==> config.mk <==
export PLATFORM = asap7
export DESIGN_NAME = serial_adder
export DESIGN_NICKNAME = d
export VERILOG_FILES = /design/src/rtl/serial_adder_pkg.sv /design/src/rtl/serial_adder_digit_adder.sv /design/src/rtl/serial_adder.sv
export SDC_FILE = /design/constraint.sdc
export NUM_CORES = 1
export LEC_CHECK = 0
export ABC_AREA = 1
export ABC_CLOCK_PERIOD_IN_PS = 230
export BUFFER_PORTS_ARGS = -buffer_cell BUFx2_ASAP7_75t_R
export CORE_ASPECT_RATIO = 1.2
export CORE_MARGIN = 0.5
export CORE_UTILIZATION = 51
export CORNER = BC
export DETAILED_ROUTE_END_ITERATION = 16
export MAX_ROUTING_LAYER = M5
export PLACE_DENSITY = 0.78
export SKIP_CTS_REPAIR_TIMING = 1
export SLEW_MARGIN = 30
export SYNTH_ARGS = -nofsm -noshare
export SYNTH_HDL_FRONTEND = slang
export SYNTH_SLANG_ARGS = --single-unit
==> constraint.sdc <==
# times in ps, capacitances in fF
create_clock -name clk -period 230 [get_ports clk]
set_input_delay 46 -clock clk [delete_from_list [all_inputs] [get_ports clk]]
set_output_delay 46 -clock clk [all_outputs]
set_load 2 [all_outputs]
==> src/rtl/serial_adder_pkg.sv <==
// Shared types and helpers for the digit-serial add/subtract unit.
package serial_adder_pkg;

    typedef enum logic [1:0] {
        StIdle = 2'd0,
        StRun  = 2'd1,
        StDone = 2'd2
    } state_e;

    function automatic int unsigned steps_of(input int unsigned width, input int unsigned digit);
        return width / digit;
    endfunction

endpackage

==> src/rtl/serial_adder_digit_adder.sv <==
// Combinational DIGIT-bit ripple adder; also exposes the carry into its top bit so the
// caller can form signed overflow.
module serial_adder_digit_adder #(
    parameter int unsigned DIGIT = 4
) (
    input  logic [DIGIT-1:0] a_i,
    input  logic [DIGIT-1:0] b_i,
    input  logic             c_i,
    output logic [DIGIT-1:0] sum_o,
    output logic             cout_o,
    output logic             ctop_o
);

    logic [DIGIT:0] chain;

    always_comb begin
        chain    = '0;
        sum_o    = '0;
        chain[0] = c_i;
        for (int i = 0; i < int'(DIGIT); i++) begin
            sum_o[i]     = a_i[i] ^ b_i[i] ^ chain[i];
            chain[i+1]   = (a_i[i] & b_i[i]) | (chain[i] & (a_i[i] ^ b_i[i]));
        end
    end

    assign cout_o = chain[DIGIT];
    assign ctop_o = chain[DIGIT-1];

endmodule

==> src/rtl/serial_adder.sv <==
// Digit-serial add/subtract: processes DIGIT bits per cycle, LSB digit first, with a
// start/busy/done handshake. Result is held until the next accepted start.
module serial_adder
    import serial_adder_pkg::*;
#(
    parameter int unsigned WIDTH = 32,
    parameter int unsigned DIGIT = 4
) (
    input  logic             clk,
    input  logic             reset,
    input  logic             start,
    input  logic             subtract,
    input  logic [WIDTH-1:0] left,
    input  logic [WIDTH-1:0] right,
    input  logic             carry_in,
    output logic             busy,
    output logic             done,
    output logic [WIDTH-1:0] sum,
    output logic             carry,
    output logic             overflow
);

    localparam int unsigned STEPS = steps_of(WIDTH, DIGIT);
    localparam int unsigned CW    = $clog2(STEPS) + 1;

    if (WIDTH % DIGIT != 0) begin : g_width_check
        $error("serial_adder: WIDTH must be a multiple of DIGIT");
    end

    state_e           state_q, state_d;
    logic [CW-1:0]    step_q, step_d;
    logic [WIDTH-1:0] a_q, a_d;
    logic [WIDTH-1:0] b_q, b_d;
    logic             c_q, c_d;
    logic [WIDTH-1:0] sum_q, sum_d;
    logic             carry_q, carry_d;
    logic             ovf_q, ovf_d;

    logic [DIGIT-1:0]       dig_sum;
    logic                   dig_cout;
    logic                   dig_ctop;
    logic [WIDTH+DIGIT-1:0] sum_cat;

    serial_adder_digit_adder #(
        .DIGIT (DIGIT)
    ) u_digit (
        .a_i    (a_q[DIGIT-1:0]),
        .b_i    (b_q[DIGIT-1:0]),
        .c_i    (c_q),
        .sum_o  (dig_sum),
        .cout_o (dig_cout),
        .ctop_o (dig_ctop)
    );

    // New digit enters at the MSB end; after STEPS shifts the LSB digit sits at bit 0.
    assign sum_cat = {dig_sum, sum_q};

    always_comb begin
        state_d = state_q;
        step_d  = step_q;
        a_d     = a_q;
        b_d     = b_q;
        c_d     = c_q;
        sum_d   = sum_q;
        carry_d = carry_q;
        ovf_d   = ovf_q;
        unique case (state_q)
            StIdle, StDone: begin
                if (start) begin
                    state_d = StRun;
                    a_d     = left;
                    b_d     = subtract ? ~right : right;
                    c_d     = subtract ? 1'b1 : carry_in;
                    step_d  = '0;
                end else begin
                    state_d = StIdle;
                end
            end
            StRun: begin
                a_d    = a_q >> DIGIT;
                b_d    = b_q >> DIGIT;
                c_d    = dig_cout;
                sum_d  = sum_cat[WIDTH+DIGIT-1:DIGIT];
                step_d = step_q + CW'(1);
                if (step_q == CW'(STEPS - 1)) begin
                    state_d = StDone;
                    carry_d = dig_cout;
                    ovf_d   = dig_cout ^ dig_ctop;
                end
            end
            default: state_d = StIdle;
        endcase
    end

    always_ff @(posedge clk) begin
        if (reset) begin
            state_q <= StIdle;
            step_q  <= '0;
            a_q     <= '0;
            b_q     <= '0;
            c_q     <= 1'b0;
            sum_q   <= '0;
            carry_q <= 1'b0;
            ovf_q   <= 1'b0;
        end else begin
            state_q <= state_d;
            step_q  <= step_d;
            a_q     <= a_d;
            b_q     <= b_d;
            c_q     <= c_d;
            sum_q   <= sum_d;
            carry_q <= carry_d;
            ovf_q   <= ovf_d;
        end
    end

    assign busy     = (state_q == StRun);
    assign done     = (state_q == StDone);
    assign sum      = sum_q;
    assign carry    = carry_q;
    assign overflow = ovf_q;

endmodule
==> asap7_excerpts/config.mk <==
# Excerpt of asap7/config.mk
# The design's config.mk overrides what is set with ?=.
export DONT_USE_CELLS          = *x1p*_ASAP7* *xp*_ASAP7*
export DONT_USE_CELLS          += SDF* ICG*
export PLACE_DENSITY ?= 0.60
export MIN_ROUTING_LAYER       ?= M2
export MIN_CLK_ROUTING_LAYER   ?= M4
export MAX_ROUTING_LAYER       ?= M7
==> asap7_excerpts/tech.lef <==
# Excerpt of asap7/lef/asap7_tech_1x_201209.lef
LAYER M1
  TYPE ROUTING ;
  DIRECTION VERTICAL ;
  PITCH 0.036 ;
  WIDTH 0.018 ;
END M1
LAYER M2
  TYPE ROUTING ;
  DIRECTION HORIZONTAL ;
  WIDTH 0.018 ;
  PITCH 0.045 0.036 ;
END M2
LAYER M3
  TYPE ROUTING ;
  DIRECTION VERTICAL ;
  PITCH 0.036 ;
  WIDTH 0.018 ;
END M3
LAYER M4
  TYPE ROUTING ;
  DIRECTION HORIZONTAL ;
  PITCH 0.048 ;
  WIDTH 0.024 ;
END M4
LAYER M5
  TYPE ROUTING ;
  DIRECTION VERTICAL ;
  PITCH 0.048 ;
  WIDTH 0.024 ;
END M5
LAYER M6
  TYPE ROUTING ;
  DIRECTION HORIZONTAL ;
  PITCH 0.064 ;
  WIDTH 0.032 ;
END M6
LAYER M7
  TYPE ROUTING ;
  DIRECTION VERTICAL ;
  PITCH 0.064 ;
  WIDTH 0.032 ;
  TYPE ROUTING ;
  DIRECTION VERTICAL ;
END M7
# Excerpt of asap7/lef/asap7sc7p5t_28_R_1x_220121a.lef
SITE asap7sc7p5t
  CLASS CORE ;
  SIZE 0.054 BY 0.270 ;
END asap7sc7p5t
==> asap7_excerpts/setRC.tcl <==
# Excerpt of asap7/setRC.tcl
# kohm/um and fF/um, for estimates until the routed wires are extracted.
set_layer_rc -layer M2 -resistance 4.62311E-02 -capacitance 1.84542E-01
set_layer_rc -layer M3 -resistance 3.63251E-02 -capacitance 1.53955E-01
set_layer_rc -layer M4 -resistance 2.03083E-02 -capacitance 1.89434E-01
set_layer_rc -layer M5 -resistance 1.93005E-02 -capacitance 1.71593E-01
set_layer_rc -layer M6 -resistance 1.18619E-02 -capacitance 1.76146E-01
set_layer_rc -layer M7 -resistance 1.25311E-02 -capacitance 1.47030E-01
set_wire_rc -signal -resistance 3.23151E-02 -capacitance 1.73323E-01
set_wire_rc -clock -resistance 5.13971E-02 -capacitance 1.44549E-01
==> asap7_excerpts/cells.lib <==
/* Parts of the Liberty data used for synthesis and timing (excerpt, values as in the source). It
   holds, for a selection of cell families, the type with the most instances after synthesis of the
   first run. Some cells of the worst setup path after synthesis of the first run are included.
   Delay tables are given for some arcs of that path, cut to the rows and columns near its slews and
   loads. Where several tables fit an arc's edges, the slowest sets its delay; tables that set no
   delay on this path are left out. Units and nominal conditions, the same in each file, are given
   once. Other cells, attributes and tables are omitted. */
/* asap7/lib/NLDM/asap7sc7p5t_AO_RVT_FF_nldm_211120.lib.gz */
library (asap7sc7p5t_AO_RVT_FF_nldm_211120) {
  delay_model : table_lookup;
  capacitive_load_unit (1,ff);
  leakage_power_unit : "1pW";
  time_unit : "1ps";
  voltage_unit : "1V";
  input_threshold_pct_fall : 50;
  input_threshold_pct_rise : 50;
  nom_temperature : 0;
  nom_voltage : 0.77;
  output_threshold_pct_fall : 50;
  output_threshold_pct_rise : 50;
  slew_lower_threshold_pct_fall : 10;
  slew_lower_threshold_pct_rise : 10;
  slew_upper_threshold_pct_fall : 90;
  slew_upper_threshold_pct_rise : 90;
  operating_conditions (PVT_0P77V_0C) {
    process : 1;
    temperature : 0;
    voltage : 0.77;
  }
  cell (AOI21x1_ASAP7_75t_R) {
    area : 0.11664;
    leakage_power () {
      value : 80.7926;
    }
    pin (Y) {
      direction : output;
      function : "(!A1 * !B) + (!A2 * !B)";
      max_capacitance : 23.04;
    }
    pin (A1) {
      direction : input;
      capacitance : 1.23979;
    }
    pin (A2) {
      direction : input;
      capacitance : 1.08977;
    }
    pin (B) {
      direction : input;
      capacitance : 1.24162;
    }
  }
}
/* asap7/lib/NLDM/asap7sc7p5t_INVBUF_RVT_FF_nldm_220122.lib.gz */
library (asap7sc7p5t_INVBUF_RVT_FF_nldm_211120) {
  lu_table_template (delay_template_7x7_x1) {
    variable_1 : input_net_transition;
    variable_2 : total_output_net_capacitance;
  }
  cell (INVx1_ASAP7_75t_R) {
    area : 0.04374;
    leakage_power () {
      value : 32.6162;
    }
    pin (Y) {
      direction : output;
      function : "!A";
      max_capacitance : 46.08;
      timing () {
        related_pin : "A";
        timing_sense : negative_unate;
        timing_type : combinational;
        cell_fall (delay_template_7x7_x1) {
          index_1 ("5, 10, 20, 40");
          index_2 ("0.72, 1.44, 2.88, 5.76");
          values ( \
            "4.69356, 6.37879, 9.72935, 16.3992", \
            "5.91043, 7.93671, 11.3697, 17.9746", \
            "7.4414, 10.1602, 14.3589, 21.2492", \
            "9.35102, 13.0167, 18.6943, 27.2499" \
          );
        }
      }
    }
    pin (A) {
      direction : input;
      capacitance : 0.683716;
    }
  }
}
/* asap7/lib/NLDM/asap7sc7p5t_OA_RVT_FF_nldm_211120.lib.gz */
library (asap7sc7p5t_OA_RVT_FF_nldm_211120) {
  lu_table_template (delay_template_7x7_x1) {
    variable_1 : input_net_transition;
    variable_2 : total_output_net_capacitance;
  }
  cell (OA21x2_ASAP7_75t_R) {
    area : 0.10206;
    leakage_power () {
      value : 118.393;
    }
    pin (Y) {
      direction : output;
      function : "(A1 * B) + (A2 * B)";
      max_capacitance : 92.16;
    }
    pin (A1) {
      direction : input;
      capacitance : 0.618357;
    }
    pin (A2) {
      direction : input;
      capacitance : 0.64849;
    }
    pin (B) {
      direction : input;
      capacitance : 0.636321;
    }
  }
  cell (OAI21x1_ASAP7_75t_R) {
    area : 0.11664;
    pin (Y) {
      direction : output;
      function : "(!A1 * !A2) + (!B)";
      max_capacitance : 46.08;
      timing () {
        related_pin : "A1";
        timing_sense : negative_unate;
        timing_type : combinational;
        cell_fall (delay_template_7x7_x1) {
          index_1 ("5, 10, 20");
          index_2 ("0.72, 1.44, 2.88");
          values ( \
            "5.76011, 7.29546, 10.2493", \
            "6.50992, 8.20331, 11.2231", \
            "7.56468, 9.48916, 12.9308" \
          );
        }
      }
    }
    pin (A1) {
      direction : input;
      capacitance : 1.23921;
    }
    pin (A2) {
      direction : input;
      capacitance : 1.07892;
    }
    pin (B) {
      direction : input;
      capacitance : 1.37889;
    }
  }
}
/* asap7/lib/NLDM/asap7sc7p5t_SIMPLE_RVT_FF_nldm_211120.lib.gz */
library (asap7sc7p5t_SIMPLE_RVT_FF_nldm_250407) {
  lu_table_template (delay_template_7x7) {
    variable_1 : input_net_transition;
    variable_2 : total_output_net_capacitance;
  }
  cell (FAx1_ASAP7_75t_R) {
    area : 0.20412;
    pin (CON) {
      direction : output;
      function : "(!A * !B) + (!A * !CI) + (!B * !CI)";
      max_capacitance : 46.08;
      timing () {
        related_pin : "B";
        timing_sense : negative_unate;
        timing_type : combinational;
        when : "(!A * CI)";
        cell_rise (delay_template_7x7) {
          index_1 ("5, 10, 20, 40");
          index_2 ("0.72, 1.44, 2.88");
          values ( \
            "14.9759, 18.8182, 26.2972", \
            "16.3148, 20.2073, 27.7432", \
            "19.2649, 23.1567, 30.7468", \
            "24.4961, 29.095, 36.9912" \
          );
        }
      }
    }
    pin (SN) {
      direction : output;
      function : "(A * B * !CI) + (A * !B * CI) + (!A * B * CI) + (!A * !B * !CI)";
      max_capacitance : 46.08;
    }
    pin (A) {
      direction : input;
      capacitance : 2.04328;
    }
    pin (B) {
      direction : input;
      capacitance : 2.24198;
    }
    pin (CI) {
      direction : input;
      capacitance : 1.65129;
    }
  }
  cell (NOR2x1_ASAP7_75t_R) {
    area : 0.08748;
    pin (Y) {
      direction : output;
      function : "(!A * !B)";
      max_capacitance : 46.08;
      timing () {
        related_pin : "B";
        timing_sense : negative_unate;
        timing_type : combinational;
        cell_rise (delay_template_7x7) {
          index_1 ("5, 10, 20");
          index_2 ("0.72, 1.44, 2.88");
          values ( \
            "5.97304, 7.93538, 11.7201", \
            "7.35075, 9.4301, 13.2457", \
            "9.11875, 11.9025, 16.3684" \
          );
        }
      }
    }
    pin (A) {
      direction : input;
      capacitance : 1.08944;
    }
    pin (B) {
      direction : input;
      capacitance : 1.10419;
    }
  }
  cell (XOR2x2_ASAP7_75t_R) {
    area : 0.16038;
    pin (Y) {
      direction : output;
      function : "(A * !B) + (!A * B)";
      max_capacitance : 92.16;
      timing () {
        related_pin : "B";
        timing_sense : non_unate;
        timing_type : combinational;
        cell_rise (delay_template_7x7) {
          index_1 ("40, 80, 160");
          index_2 ("1.44, 2.88, 5.76");
          values ( \
            "32.7811, 35.3928, 39.8584", \
            "39.2371, 41.8523, 46.3264", \
            "48.7828, 51.403, 55.8866" \
          );
        }
      }
    }
    pin (A) {
      direction : input;
      capacitance : 0.995826;
    }
    pin (B) {
      direction : input;
      capacitance : 1.08174;
    }
  }
}
/* asap7/lib/NLDM/asap7sc7p5t_SEQ_RVT_FF_nldm_220123.lib */
library (asap7sc7p5t_SEQ_RVT_FF_nldm_220123) {
  lu_table_template (delay_template_7x7) {
    variable_1 : input_net_transition;
    variable_2 : total_output_net_capacitance;
  }
  cell (DFFHQNx1_ASAP7_75t_R) {
    area : 0.2916;
    leakage_power () {
      value : 150.698;
    }
    pin (QN) {
      direction : output;
      function : "IQN";
      max_capacitance : 46.08;
      timing () {
        related_pin : "CLK";
        timing_sense : non_unate;
        timing_type : rising_edge;
        cell_rise (delay_template_7x7) {
          index_1 ("5, 10, 20");
          index_2 ("0.72, 1.44, 2.88");
          values ( \
            "33.7549, 37.0862, 42.5329", \
            "35.3278, 38.6193, 44.0722", \
            "37.8917, 41.225, 46.6707" \
          );
        }
      }
    }
    pin (CLK) {
      direction : input;
      capacitance : 0.52201;
    }
    pin (D) {
      direction : input;
      capacitance : 0.62135;
    }
    ff (IQN,IQNN) {
      clocked_on : "CLK";
      next_state : "!D";
    }
  }
}
Word-level counts from Yosys, hierarchy flattened
Cells that the tools add are included.
{"block": "word_totals", "reg_bits": 105, "word_cells": 54, "out_inout_bits": 36}
{"block": "op_classes", "muxes": 13, "bitwise_logic": 22, "add_sub_neg": 1, "eq_ne": 5, "n_reduce_logical": 5}
{"op": "one-hot mux 32 bit (2 select lines)", "count": 2}
{"op": "two-way mux 32 bit", "count": 3}
{"op": "inverter 32 bit", "count": 1}
{"op": "bitwise XOR 1 bit", "count": 9}
{"op": "AND 1 bit", "count": 8}
{"op": "one-hot mux 4 bit (2 select lines)", "count": 1}
{"op": "adder 4 x 1 -> 4 bit, second input constant", "count": 1}
{"op": "== test 4 x 3 -> 1 bit, second input constant", "count": 1}
{"op": "two-way mux 4 bit", "count": 1}
{"op": "OR 1 bit", "count": 4}
{"op": "one-hot mux 2 bit (2 select lines)", "count": 1}
{"op": "AND reduction 2 bit", "count": 2}
{"op": "two-way mux 1 bit", "count": 3}
{"op": "== test 2 x 1 -> 1 bit, second input constant", "count": 1}
{"op": "== test 2 bit, second input constant", "count": 1}
{"op": "logical NOT 2 bit", "count": 1}
{"op": "two-way mux 2 bit", "count": 1}
{"op": "!= test 2 x 1 -> 1 bit, second input constant", "count": 1}
{"op": "!= test 2 bit, second input constant", "count": 1}
{"op": "one-hot mux 1 bit (2 select lines)", "count": 1}
{"op": "nonzero test 2 bit", "count": 1}
{"op": "OR reduction 2 bit", "count": 1}

Logic depth before layout (Yosys ltp)
Gate-level depths: netlist of the first run.
{"block": "logic_depth", "word_depth": 10, "ltp_mapped": 11, "ltp_nobuf": 11}

Hierarchy
From an unflattened synthesis of the first run, not the netlist that was laid out.
{"block": "unflattened", "hier_cells": 587, "hier_area_um2": 76.807}
{"module": "serial_adder", "area_per_inst_um2": 75.408, "n_inst": 1, "cells_per_inst": 575}
{"module": "serial_adder_digit_adder", "area_per_inst_um2": 1.400, "n_inst": 1, "cells_per_inst": 12}

Worst setup path after synthesis of the first run
Ideal clock, no wire load.
{"block": "synth_timing", "kind": "reg-to-reg", "startpoint": "reg b_q[0]", "endpoint": "reg ovf_q (netlist: overflow)", "period_less_slack_ps": 226.8, "setup_ps": 15.4, "path_buffers": 0, "arrival_ps": 211.4, "stages_incl_launch_ff": 12, "slack_ps": 3.2, "t_required_ps": 214.6, "cell_sequence": "DFFHQNx1 > INVx1 > FAx1 > INVx1 > FAx1 > INVx1 > FAx1 > INVx1 > FAx1 > XOR2x2 > OAI21x1 > NOR2x1"}
{"block": "synth_via", "elab_chain_cells": 10, "elab_cells_between_ends": 11, "classes_between": "11 x bitwise"}
{"element": "start: declaration", "line": "serial_adder.sv:33", "rtl": "logic [WIDTH-1:0] b_q, b_d;"}
{"element": "start signal: assignment", "line": "serial_adder.sv:100", "rtl": "b_q <= '0;"}
{"element": "start signal: assignment", "line": "serial_adder.sv:109", "rtl": "b_q <= b_d;"}
{"element": "bitwise XOR 1 bit", "line": "serial_adder_digit_adder.sv:22", "rtl": "chain[i+1] = (a_i[i] & b_i[i]) | (chain[i] & (a_i[i] ^ b_i[i]));"}
{"element": "AND 1 bit", "line": "serial_adder_digit_adder.sv:22"}
{"element": "OR 1 bit *", "line": "serial_adder_digit_adder.sv:22"}
{"element": "AND 1 bit *", "line": "serial_adder_digit_adder.sv:22"}
{"element": "OR 1 bit *", "line": "serial_adder_digit_adder.sv:22"}
{"element": "AND 1 bit *", "line": "serial_adder_digit_adder.sv:22"}
{"element": "OR 1 bit *", "line": "serial_adder_digit_adder.sv:22"}
{"element": "AND 1 bit", "line": "serial_adder_digit_adder.sv:22"}
{"element": "OR 1 bit", "line": "serial_adder_digit_adder.sv:22"}
{"element": "bitwise XOR 1 bit *", "line": "serial_adder.sv:88", "rtl": "ovf_d = dig_cout ^ dig_ctop;"}
{"element": "end signal: assignment", "line": "serial_adder.sv:113", "rtl": "ovf_q <= ovf_d;"}
{"element": "end: declaration", "line": "serial_adder.sv:37", "rtl": "logic ovf_q, ovf_d;"}
Every way passes the cells marked *; elsewhere a longest branch is shown, timed or not.
A chain may end at the register's enable or synchronous reset.

Worst setup path in the final report of the first run
Ends and elaborated chain as after synthesis.

Cells and area after synthesis of the first run, for the excerpt's cell types
{"lib_cell": "INVx1", "count": 112, "area_um2": 4.899}
{"lib_cell": "DFFHQNx1", "count": 105, "area_um2": 30.618}
{"lib_cell": "AOI21x1", "count": 86, "area_um2": 10.031}
{"lib_cell": "OA21x2", "count": 63, "area_um2": 6.430}
{"lib_cell": "OAI21x1", "count": 27, "area_um2": 3.149}
{"lib_cell": "NOR2x1", "count": 13, "area_um2": 1.137}
{"lib_cell": "XOR2x2", "count": 10, "area_um2": 1.604}
{"lib_cell": "FAx1", "count": 4, "area_um2": 0.816}
{"lib_cell": "types not in the excerpt (13)", "count": 166, "area_um2": 18.531}
{"lib_cell": "total", "count": 586, "area_um2": 77.216}

Worst setup path after synthesis of the first run, arc by arc
Ideal clock, no wire load.
{"block": "synth_launch", "kind": "reg-to-reg", "launch_clk_at_ps": 0.0}
{"lib_cell": "DFFHQNx1", "arc": "CLK->QN", "edges": "rise->rise", "input_transition_ps": 0.0, "load_fF": 0.68, "cell_delay_ps": 32.0}
{"lib_cell": "INVx1", "arc": "A->Y", "edges": "rise->fall", "input_transition_ps": 12.4, "load_fF": 3.58, "cell_delay_ps": 13.7}
{"lib_cell": "FAx1", "arc": "B->CON", "edges": "fall->rise", "input_transition_ps": 19.8, "load_fF": 0.68, "cell_delay_ps": 19.0}
{"lib_cell": "INVx1", "arc": "A->Y", "edges": "rise->fall", "input_transition_ps": 26.0, "load_fF": 1.65, "cell_delay_ps": 11.7}
{"lib_cell": "FAx1", "arc": "CI->CON", "edges": "fall->rise", "input_transition_ps": 14.2, "load_fF": 0.68, "cell_delay_ps": 16.0}
{"lib_cell": "INVx1", "arc": "A->Y", "edges": "rise->fall", "input_transition_ps": 25.6, "load_fF": 1.65, "cell_delay_ps": 11.6}
{"lib_cell": "FAx1", "arc": "CI->CON", "edges": "fall->rise", "input_transition_ps": 14.2, "load_fF": 1.60, "cell_delay_ps": 20.9}
{"lib_cell": "INVx1", "arc": "A->Y", "edges": "rise->fall", "input_transition_ps": 34.6, "load_fF": 1.65, "cell_delay_ps": 13.0}
{"lib_cell": "FAx1", "arc": "CI->CON", "edges": "fall->rise", "input_transition_ps": 16.0, "load_fF": 2.38, "cell_delay_ps": 25.6}
{"lib_cell": "XOR2x2", "arc": "B->Y", "edges": "rise->rise", "input_transition_ps": 42.8, "load_fF": 1.24, "cell_delay_ps": 32.9}
{"lib_cell": "OAI21x1", "arc": "A1->Y", "edges": "rise->fall", "input_transition_ps": 9.0, "load_fF": 1.10, "cell_delay_ps": 7.2}
{"lib_cell": "NOR2x1", "arc": "B->Y", "edges": "fall->rise", "input_transition_ps": 13.9, "load_fF": 0.62, "cell_delay_ps": 7.7}
{"block": "synth_capture", "arrival_ps": 211.4, "t_required_ps": 214.6, "slack_ps": 3.2}

==> results by group, run 1 <==
STA
  – Post-route clock period utilization: roughly 97%
  – Minimum clock period: ~220 ps
  – Fin. max-slew vios: 0
  – Setup_tns: 0 ps
  – Worst hold slack: roughly 8.4 ps
  – Fmax: 4.49 GHz
  – Final hold viol count: 0
  – Final Setup Violations: 0
  – Clock skew: 3.55 ps
  – Worst slew pin tran: 143 ps
  – Slew headroom: 55.2%
  – RSZ-0062 raised after global routing: yes
  – Final worst slack: 7.11 ps

Global route
  – First-pass GRT wire length: approximately 2100 um
  – Largest net degree at the start of global routing: between 70 and 80
  – Number of global-route vias before repair: 4,940
  – Grt ovf: 0
  – Tot GR Track Use: a little under an eighth

Worst setup path
  – Slowest stage cell, crit path: DFFHQNx1
  – Arr. time, crit path: 266 ps
  – CP Max Fanout: 2
  – Most frequent CP cell: FAx1
  – Crit path cell chain: INVx2 -> FAx1 -> INVx1 -> FAx1 -> INVx1 -> FAx1 -> INVx1 -> FAx1 -> XOR2x2 -> OAI21x1 -> NOR2x1
  – R2r worst-path depth: 11
  – WS Path Type: flip-flop to flip-flop
  – Crit end category: flip-flop
  – Max stage delay on crit path: 42 ps
  – Worst setup SP type: flip-flop
  – Required time of the critical path: 273 ps

Die
  – Core area: 148 um^2
  – Die extent in y: around 14 um
  – # rows: 49
  – Die area: about 180 um^2
  – Die W: 12.2 um
  – Top Ports: about 110
  – Initial core utilization: 52.2%

Job
  – Max-Cap Viols: 0

Route
  – Router iterations before antenna repair: 2
  – Vias: 5,079
  – DRT M2 WL: 472 um
  – DRC violations left: 0
  – M3 wire length: 662 um
  – DR iter-0 viols: 114
  – Vias per inst: 6.55
  – Avg WL per Cell: 1.63 um
  – M4 WL: 65 um
  – WL final: 1260 um
  – Post-DRT Antenna Nets: 0

Layout
  – Final net count: 745
  – Antenna diodes: 0
  – Finished Layout Cells: 775
  – Area Overhead vs Synth: 13.7%
  – Share of layout cells above drive strength 1: 31.9%
  – Core Util, Final: 59.3%
  – Final instance area: 87.8 um^2

Clock network
  – CTS tree: built
  – Clk slew on worst S/H paths: 22 ps
  – Worst-case clock buffer depth: 2
  – Clk root buf: BUFx4
  – Clock Sinks: between 100 and 150
  – Worst skew pair latency: 50 ps
  – CTS buffer count: 9
  – CTS H-tree lvls: 3

Synth
  – Asr flop ratio synth: 0%
  – Top cell type by total area after synthesis: DFFHQNx1
  – FF+latch count, synth: 105
  – Post-synth top flop: DFFHQNx1
  – Netlist cell types: 21
  – Ys Warns: 1
  – Synth top area cells: DFFHQNx1, AOI21x1, AOI22x1
  – Syn avg cell area: 0.132 um^2
  – Synth top area share: 39.7%
  – Post-Syn Instances: 586
  – Synth top cells by count: INVx1, DFFHQNx1, AOI21x1
  – Syn Std Cell Area: 77.2 um^2
  – Count leader, synth: INVx1
  – Mapped Nets: about 660
  – Seq/Total Area, Yosys: roughly two fifths

Run status
  – Outcome: complete, no violations

Place
  – Cells after DPL: 757
  – Post-DP HPWL: 896 um
  – Dpl cell area: 85.3 um^2
  – Gpl congestion: approximately 0.55
  – Port bufs: approximately 100
  – Pre-CTS setup slack: -0.780 ps

Power
  – Leakage: 51.7 nW
  – Max IR drop VDD: 0.00765 V
  – Power per Cell Area: 18,400 nW/um^2
  – Power Total: 1.61 mW

Worst hold path
  – Hold path cells: 3
  – Hold/Removal Path Class: input port to flip-flop
==> cells by family after synthesis <==
group / synth area share [%]
flops: 39.7
fa+ha+maj: 1.06
buf+inv: 11.6
xor+xnor: 2.08
compound gates: 37.3
simple gates: 8.35
==> worst paths after layout <==
path / to / start / slack, ps
max: overflow$_SDFFE_PP0P_ / b_q[0]$_SDFFE_PP0P_ / 7
min: a_q[16]$_SDFFE_PP0P_ / left[16] / 8
min reg2reg: sum[29]$_SDFFE_PP0P_ / sum[29]$_SDFFE_PP0P_ / 36
max reg2reg: overflow$_SDFFE_PP0P_ / b_q[0]$_SDFFE_PP0P_ / 7
==> worst max-delay path, delay by kind of cell (launching register included) <==
kind	cells	cell delay [ps]
compound gates	1	7
xor+xnor	1	31
fa+ha+maj	4	79
buf+inv	4	49
flops	1	42
simple gates	1	8
==> flip-flops by register name, summed over array words and instances, names as in the netlist <==
name	cells
a_q	32
b_q	32
c_q	1
carry	1
overflow	1
state_q	2
step_q	4
sum	32
==> cell type report <==
class                           count  area, um^2
Inverter                          113        4.99
Timing Repair Buffer              119        9.55
Multi-Input combinational cell    324        37.7
Clock inverter                      2       0.175
Clock buffer                       14        1.90
Fill cell                         778        60.1
Tap cell                           98        2.86
Sequential cell                   105        30.6
==> cells in the final DEF (no fill, tap or decap), drive strengths merged <==
master,n
NOR3,1
NAND3,3
XOR2,10
AO21,5
NOR2,15
BUF,133
OA21,63
FA,4
AOI22,60
AOI21,86
DFFHQN,105
NAND2,46
INV,115
OAI21,27
AND2,2
AND3,2
==> routing by layer <==
metal  vias up  track usage [%]  part of all wire (%)
M6           0                -                     0
M2        2717             19.2                    37
M3         214             18.8                    53
M4          73             2.17                   5.2
M7           -                -                     0
M1        2075                -                     -
M5           0             3.70                   4.8
==> report_power, final <==
part	switching (mW)	internal, mW	total (mW)
sequential	0.0171	0.755	0.772
combinational	0.237	0.160	0.397
clock	0.231	0.213	0.445
(Power assumes the default switching activity.)
==> inputs of run 2 (changes only) <==
==> constraint.sdc (replaced) <==
# times in ps, capacitances in fF
create_clock -name clk -period 230 [get_ports clk]
set_input_delay 46 -clock clk [delete_from_list [all_inputs] [get_ports clk]]
set_output_delay 46 -clock clk [all_outputs]
set_load 0.5 [all_outputs]
==> results by group, run 2 (same netlist as run 1, synthesis figures left out) <==
Run status
  – Outcome: complete, no violations

Worst hold path
  – Endpoint, Worst Hold: a_q[28]$_SDFFE_PP0P_
  – Hold path cells: 3 (unchanged)
  – Hold Startpoint: left[28]
  – Hold/Removal Path Class: input port to flip-flop

Route
  – Post-DRT Antenna Nets: 0 (unchanged)
  – DR iter-0 viols: 111 (-2.6%)
  – Avg WL per Cell: 1.66 um (+1.8%)
  – Vias per inst: 6.59 (+0.50%)
  – Vias: 5,124 (+0.89%)
  – WL final: 1290 um (+2.2%)
  – DRC violations left: 0 (unchanged)
  – Router iterations before antenna repair: 4 (+2)

Worst setup path
  – FF-to-FF setup slack: 4 ps (-3 ps)
  – Slowest stage cell, crit path: DFFHQNx1
  – Worst setup SP type: flip-flop
  – Arr. time, crit path: 269 ps (+2 ps)
  – FF-to-FF End: overflow$_SDFFE_PP0P_
  – R2r worst-path depth: 11 (unchanged)
  – Most frequent CP cell: FAx1
  – Max stage delay on crit path: 41 ps (about the same)
  – Crit path from: b_q[0]$_SDFFE_PP0P_
  – CP Max Fanout: 2 (unchanged)
  – Required time of the critical path: 273 ps (about the same)
  – Crit path cell chain: INVx2 -> FAx1 -> INVx1 -> FAx1 -> INVx1 -> FAx1 -> INVx1 -> FAx1 -> XOR2x2 -> OAI21x1 -> NOR2x1
  – Crit end category: flip-flop
  – Critical R2R Launch: b_q[0]$_SDFFE_PP0P_
  – WS Path Type: flip-flop to flip-flop

Clock network
  – Clock Sinks: 105 (unchanged)
  – CTS H-tree lvls: 3 (unchanged)
  – Worst-case clock buffer depth: 2 (unchanged)
  – Worst skew pair latency: 50 ps (about the same)
  – Clk slew on worst S/H paths: 23 ps (about the same)
  – CTS tree: built
  – Clk root buf: BUFx4
  – CTS buffer count: 9 (unchanged)

STA
  – Final Setup Violations: 0 (unchanged)
  – Slew headroom: 19.8% (-35 points)
  – Final worst slack: 4.38 ps (-2.73 ps)
  – Minimum clock period: 226 ps (+2.73 ps)
  – Post-route clock period utilization: 98.1% (+1.2 points)
  – Final hold viol count: 0 (unchanged)
  – RSZ-0062 raised after global routing: yes
  – Worst hold slack: 8.00 ps (-0.429 ps)
  – Worst slew pin tran: 257 ps (+113 ps)
  – Fmax: 4.43 GHz (-1.2%)
  – Clock skew: 3.79 ps (+0.242 ps)
  – Fin. max-slew vios: 0 (unchanged)

Layout
  – Most frequent cells in the layout: INVx1, DFFHQNx1, BUFx2
  – Final net count: 748 (+0.40%)
  – Leading cell type in the layout, fill and taps excluded: INVx1
  – Area Overhead vs Synth: 14.2%
  – Finished Layout Cells: 778 (+0.39%)
  – Filler Cell Count: 782 (+0.51%)
  – Share of layout cells above drive strength 1: 32.2% (+0.30 points)
  – Antenna diodes: 0 (unchanged)
  – Final instance area: 88.2 um^2 (+0.47%)

Die
  – Top Ports: 105 (unchanged)
  – Die extent in y: 14.5 um (unchanged)
  – Initial core utilization: 52.2% (unchanged)
  – # rows: 49 (unchanged)
  – Die W: 12.2 um (unchanged)
  – Core area: 148 um^2 (unchanged)
  – Die area: 177 um^2 (unchanged)

Place
  – Cells after DPL: 760 (+0.40%)
  – Pre-CTS setup slack: 0.992 ps (+1.77 ps)
  – Gpl congestion: 0.542 (-1.6%)
  – Port bufs: 104 (unchanged)
  – Post-DP HPWL: 921 um (+2.8%)
  – Dpl cell area: 85.5 um^2 (+0.17%)

Power
  – Power Total: 1.67 mW (+3.4%)
  – NetSw: 0.498 mW (+2.6%)
  – Leakage: 52.0 nW (+0.71%)
  – Switching share of power: 29.8% (-0.25 points)
  – Internal: 1.17 mW (+3.8%)
  – Sequential Power Share: 46.3% (-1.6 points)
  – Max IR drop VDD: 0.00847 V (+11%)
  – Clk pwr share: 30.4% (+2.9 points)
  – Power share of the combinational group: 23.3% (-1.3 points)
  – Power per Cell Area: 18,900 nW/um^2 (+3.0%)

Global route
  – Number of global-route vias before repair: 5,059 (+2.4%)
  – Largest net degree at the start of global routing: 74 (unchanged)
  – Tot GR Track Use: 12.1% (+0.40 points)
  – Grt ovf: 0 (unchanged)
  – First-pass GRT wire length: 2170 um (+2.8%)

Job
  – Max-Cap Viols: 0 (unchanged)
[run 2: per-stage QoR]
step                utilization, %  setup TNS, ps
floorplan                        -              0
global placement              57.8              0
detailed placement            57.8              0
CTS                           59.5              0
global route                  59.6          -14.2
finish                        59.6              0
[run 2: worst max-delay path by stage]
| stage | endpoint | slack, ps | cells after the start |
|---|---|---|---|
| after floorplan | overflow$_SDFFE_PP0P_ | 3 | 11 |
| after global placement | overflow$_SDFFE_PP0P_ | 5 | 11 |
| after detailed placement | overflow$_SDFFE_PP0P_ | 1 | 11 |
| after CTS | overflow$_SDFFE_PP0P_ | 4 | 11 |
| after global routing | overflow$_SDFFE_PP0P_ | -8 | 11 |
| final | overflow$_SDFFE_PP0P_ | 4 | 11 |
[run 2: routing by layer]
metal / global-route usage (%) / share of wire [%] / routed length, um / vias up
M1: - / - / - / 2081
M2: 19.8 / 38 / 487 / 2756
M3: 19.7 / 52 / 668 / 214
M4: 1.85 / 5.6 / 72 / 73
M5: 3.81 / 4.7 / 60 / 0
M6: - / 0 / 0 / 0
M7: - / 0 / 0 / -
[run 2: final cells by class]
type / instances / area, um^2 / area share, %
Tap cell: 98 / 2.86 / 3.24
Sequential cell: 105 / 30.6 / 34.7
Multi-Input combinational cell: 324 / 37.7 / 42.7
Clock inverter: 4 / 0.437 / 0.496
Clock buffer: 12 / 2.03 / 2.30
Timing Repair Buffer: 122 / 9.56 / 10.8
Inverter: 113 / 5.00 / 5.67
[run 2: power groups by stage]
stage          combinational [mW]  sequential [mW]  clock [mW]
2_1_floorplan               0.317            0.798           0
3_3_place_gp                0.381            0.799           0
3_5_place_dp                0.386            0.800           0
4_1_cts                     0.387            0.773       0.514
5_1_grt                     0.407            0.775       0.531
6_report                    0.389            0.773       0.508
[run 2: critical path: cells and delay by family, from the launching register on]
kind	cells	cell delay (ps)
fa+ha+maj	4	80
buf+inv	4	49
flops	1	41
xor+xnor	1	30
simple gates	1	9
compound gates	1	8
==> inputs of run 3 (changes only) <==
--- a/config.mk
+++ b/config.mk
@@ -6,15 +6,16 @@
 export NUM_CORES = 1
 export LEC_CHECK = 0
 export ABC_AREA = 1
-export ABC_CLOCK_PERIOD_IN_PS = 230
+export ABC_CLOCK_PERIOD_IN_PS = 290
 export BUFFER_PORTS_ARGS = -buffer_cell BUFx2_ASAP7_75t_R
 export CORE_ASPECT_RATIO = 1.2
 export CORE_MARGIN = 0.5
-export CORE_UTILIZATION = 51
+export CORE_UTILIZATION = 61
 export CORNER = BC
 export DETAILED_ROUTE_END_ITERATION = 16
+export GPL_TIMING_DRIVEN = 0
 export MAX_ROUTING_LAYER = M5
-export PLACE_DENSITY = 0.78
+export PLACE_DENSITY = 0.87
 export SKIP_CTS_REPAIR_TIMING = 1
 export SLEW_MARGIN = 30
 export SYNTH_ARGS = -nofsm -noshare
==> constraint.sdc (replaced) <==
# times in ps, capacitances in fF
create_clock -name clk -period 290 [get_ports clk]
set_input_delay 58 -clock clk [delete_from_list [all_inputs] [get_ports clk]]
set_output_delay 58 -clock clk [all_outputs]
set_load 0.5 [all_outputs]
==> results by group, run 3 (same netlist as run 1, synthesis figures left out) <==
Route
  – Vias per inst: 6.55 (-0.50%)
  – Avg WL per Cell: 1.65 um (-0.62%)
  – WL final: 1310 um (+1.6%)
  – DRC violations left: 0 (unchanged)
  – Post-DRT Antenna Nets: 0 (unchanged)
  – Router iterations before antenna repair: 4 (unchanged)
  – Vias: 5,210 (+1.7%)
  – DR iter-0 viols: 74 (-33%)

Power
  – Max IR drop VDD: 0.00625 V (-26%)
  – NetSw: 0.381 mW (-23%)
  – Power Total: 1.30 mW (-22%)
  – Power share of the combinational group: 24.3% (+1.0 points)
  – Clk pwr share: 28.7% (-1.7 points)
  – Internal: 0.922 mW (-21%)
  – Leakage: 52.7 nW (+1.2%)
  – Switching share of power: 29.3% (-0.54 points)
  – Power per Cell Area: 14,500 nW/um^2 (-23%)
  – Sequential Power Share: 47.0% (+0.7 points)

Die
  – Core area: 124 um^2 (-16%)
  – Die W: 11.3 um (-7.9%)
  – Initial core utilization: 62.3% (+10 points)
  – # rows: 45 (-8.2%)
  – Die area: 150 um^2 (-15%)
  – Top Ports: 105 (unchanged)
  – Die extent in y: 13.3 um (-8.0%)

STA
  – Slew headroom: 83.9% (+64 points)
  – RSZ-0062 raised after global routing: no
  – Worst slew pin tran: 51.4 ps (-205 ps)
  – Fmax: 3.98 GHz
  – Fin. max-slew vios: 0 (unchanged)
  – Clock skew: 3.53 ps (-0.266 ps)
  – Final Setup Violations: 0 (unchanged)
  – Post-route clock period utilization: 86.6%
  – Minimum clock period: roughly 250 ps
  – Final hold viol count: 0 (unchanged)
  – Worst hold slack: 21.1 ps (+13.1 ps)
  – Setup_tns: 0 ps (unchanged)
  – Final worst slack: 39.0 ps (+34.6 ps)

Place
  – Pre-CTS setup slack: 52.7 ps (+51.7 ps)
  – Cells after DPL: 779 (+2.5%)
  – Port bufs: 103 (-0.96%)
  – Gpl congestion: 0.584 (+7.6%)
  – Post-DP HPWL: 1020 um (+10%)
  – Dpl cell area: 87.3 um^2 (+2.2%)

Worst setup path
  – Worst setup SP type: flip-flop
  – CP Max Fanout: 10 (+8)
  – WS Path Type: flip-flop to primary output
  – Required time of the critical path: 232 ps (-41 ps)
  – Arr. time, crit path: 193 ps (-76 ps)
  – Crit end category: primary output

Layout
  – Area Overhead vs Synth: 16.0%
  – Share of layout cells above drive strength 1: 34.2% (+2.0 points)
  – Most frequent cells in the layout: BUFx2, INVx1, DFFHQNx1
  – Leading cell type in the layout, fill and taps excluded: BUFx2
  – Final net count: 773 (+3.3%)
  – Finished Layout Cells: 795 (+2.2%)
  – Core Util, Final: 72.3% (+13 points)
  – Antenna diodes: 0 (unchanged)
  – Final instance area: 89.6 um^2 (+1.6%)

Run status
  – Outcome: complete, no violations

Clock network
  – Clk slew on worst S/H paths: 22 ps (about the same)
  – Worst-case clock buffer depth: 2 (unchanged)
  – CTS buffer count: 9 (unchanged)
  – Clk root buf: BUFx4
  – CTS H-tree lvls: 3 (unchanged)
  – Clock Sinks: 105 (unchanged)
  – CTS tree: built
  – Worst skew pair latency: 49 ps (about the same)

Global route
  – Grt ovf: 0 (unchanged)
  – Largest net degree at the start of global routing: 17 (-77%)
  – Tot GR Track Use: 14.7% (+2.6 points)
  – First-pass GRT wire length: 2230 um (+3.0%)
  – Number of global-route vias before repair: 5,206 (+2.9%)

Job
  – Max-Cap Viols: 0 (unchanged)

Worst hold path
  – Hold/Removal Path Class: input port to flip-flop
[run 3: cell count changes in the layout (fill, tap and decap cells not counted)]
| cell | previous run | this run |
|---|---|---|
| INVx2 | 4 | 1 |
| BUFx2 | 104 | 127 |
| INVx3 | 0 | 2 |
| BUFx4f | 0 | 6 |
| INVx5 | 2 | 0 |
| INVx6 | 2 | 0 |
| BUFx6f | 7 | 6 |
| INVx1 | 109 | 112 |
| BUFx12 | 1 | 0 |
[run 3: area by class of cell]
cell class / instances / area [um^2]
fill: 646 / 34.4
tap: 90 / 2.62
clock inverter: 2 / 0.146
buffer: 44 / 3.98
multi-input combinational: 324 / 37.7
timing repair buffer: 103 / 7.51
inverter: 113 / 4.96
clock buffer: 14 / 2.10
sequential: 105 / 30.6
[run 3: final timing paths]
check / from / end / slack [ps] / depth (start not counted)
max reg2reg: b_q[0]$_SDFFE_PP0P_ / overflow$_SDFFE_PP0P_ / 57 / 11
max: state_q[0]$_SDFFE_PP0P_ / busy / 39 / 4
min reg2reg: sum[29]$_SDFFE_PP0P_ / sum[29]$_SDFFE_PP0P_ / 37 / 1
min: left[31] / a_q[31]$_SDFFE_PP0P_ / 21 / 3
[run 3: layer usage]
metal / vias up / GRT usage [%] / wire, um
M1: 2131 / - / -
M2: 2789 / 25.6 / 490
M3: 221 / 23.2 / 680
M4: 69 / 2.65 / 86
M5: 0 / 3.45 / 51
M6: 0 / - / 0
M7: - / - / 0
[run 3: worst max-delay path, cell delays in order (launching register included)]
cell and delay, ps:
DFFHQNx1 53, NOR2x2 22, BUFx6f 22, BUFx3 25
BUFx2 18
[run 3: power by group through the flow]
stage | combinational, mW | sequential [mW] | clock, mW
3_5_place_dp | 0.317 | 0.635 | 0
5_1_grt | 0.332 | 0.615 | 0.389
3_3_place_gp | 0.313 | 0.634 | 0
6_report | 0.317 | 0.613 | 0.374
4_1_cts | 0.318 | 0.613 | 0.375
2_1_floorplan | 0.252 | 0.633 | 0
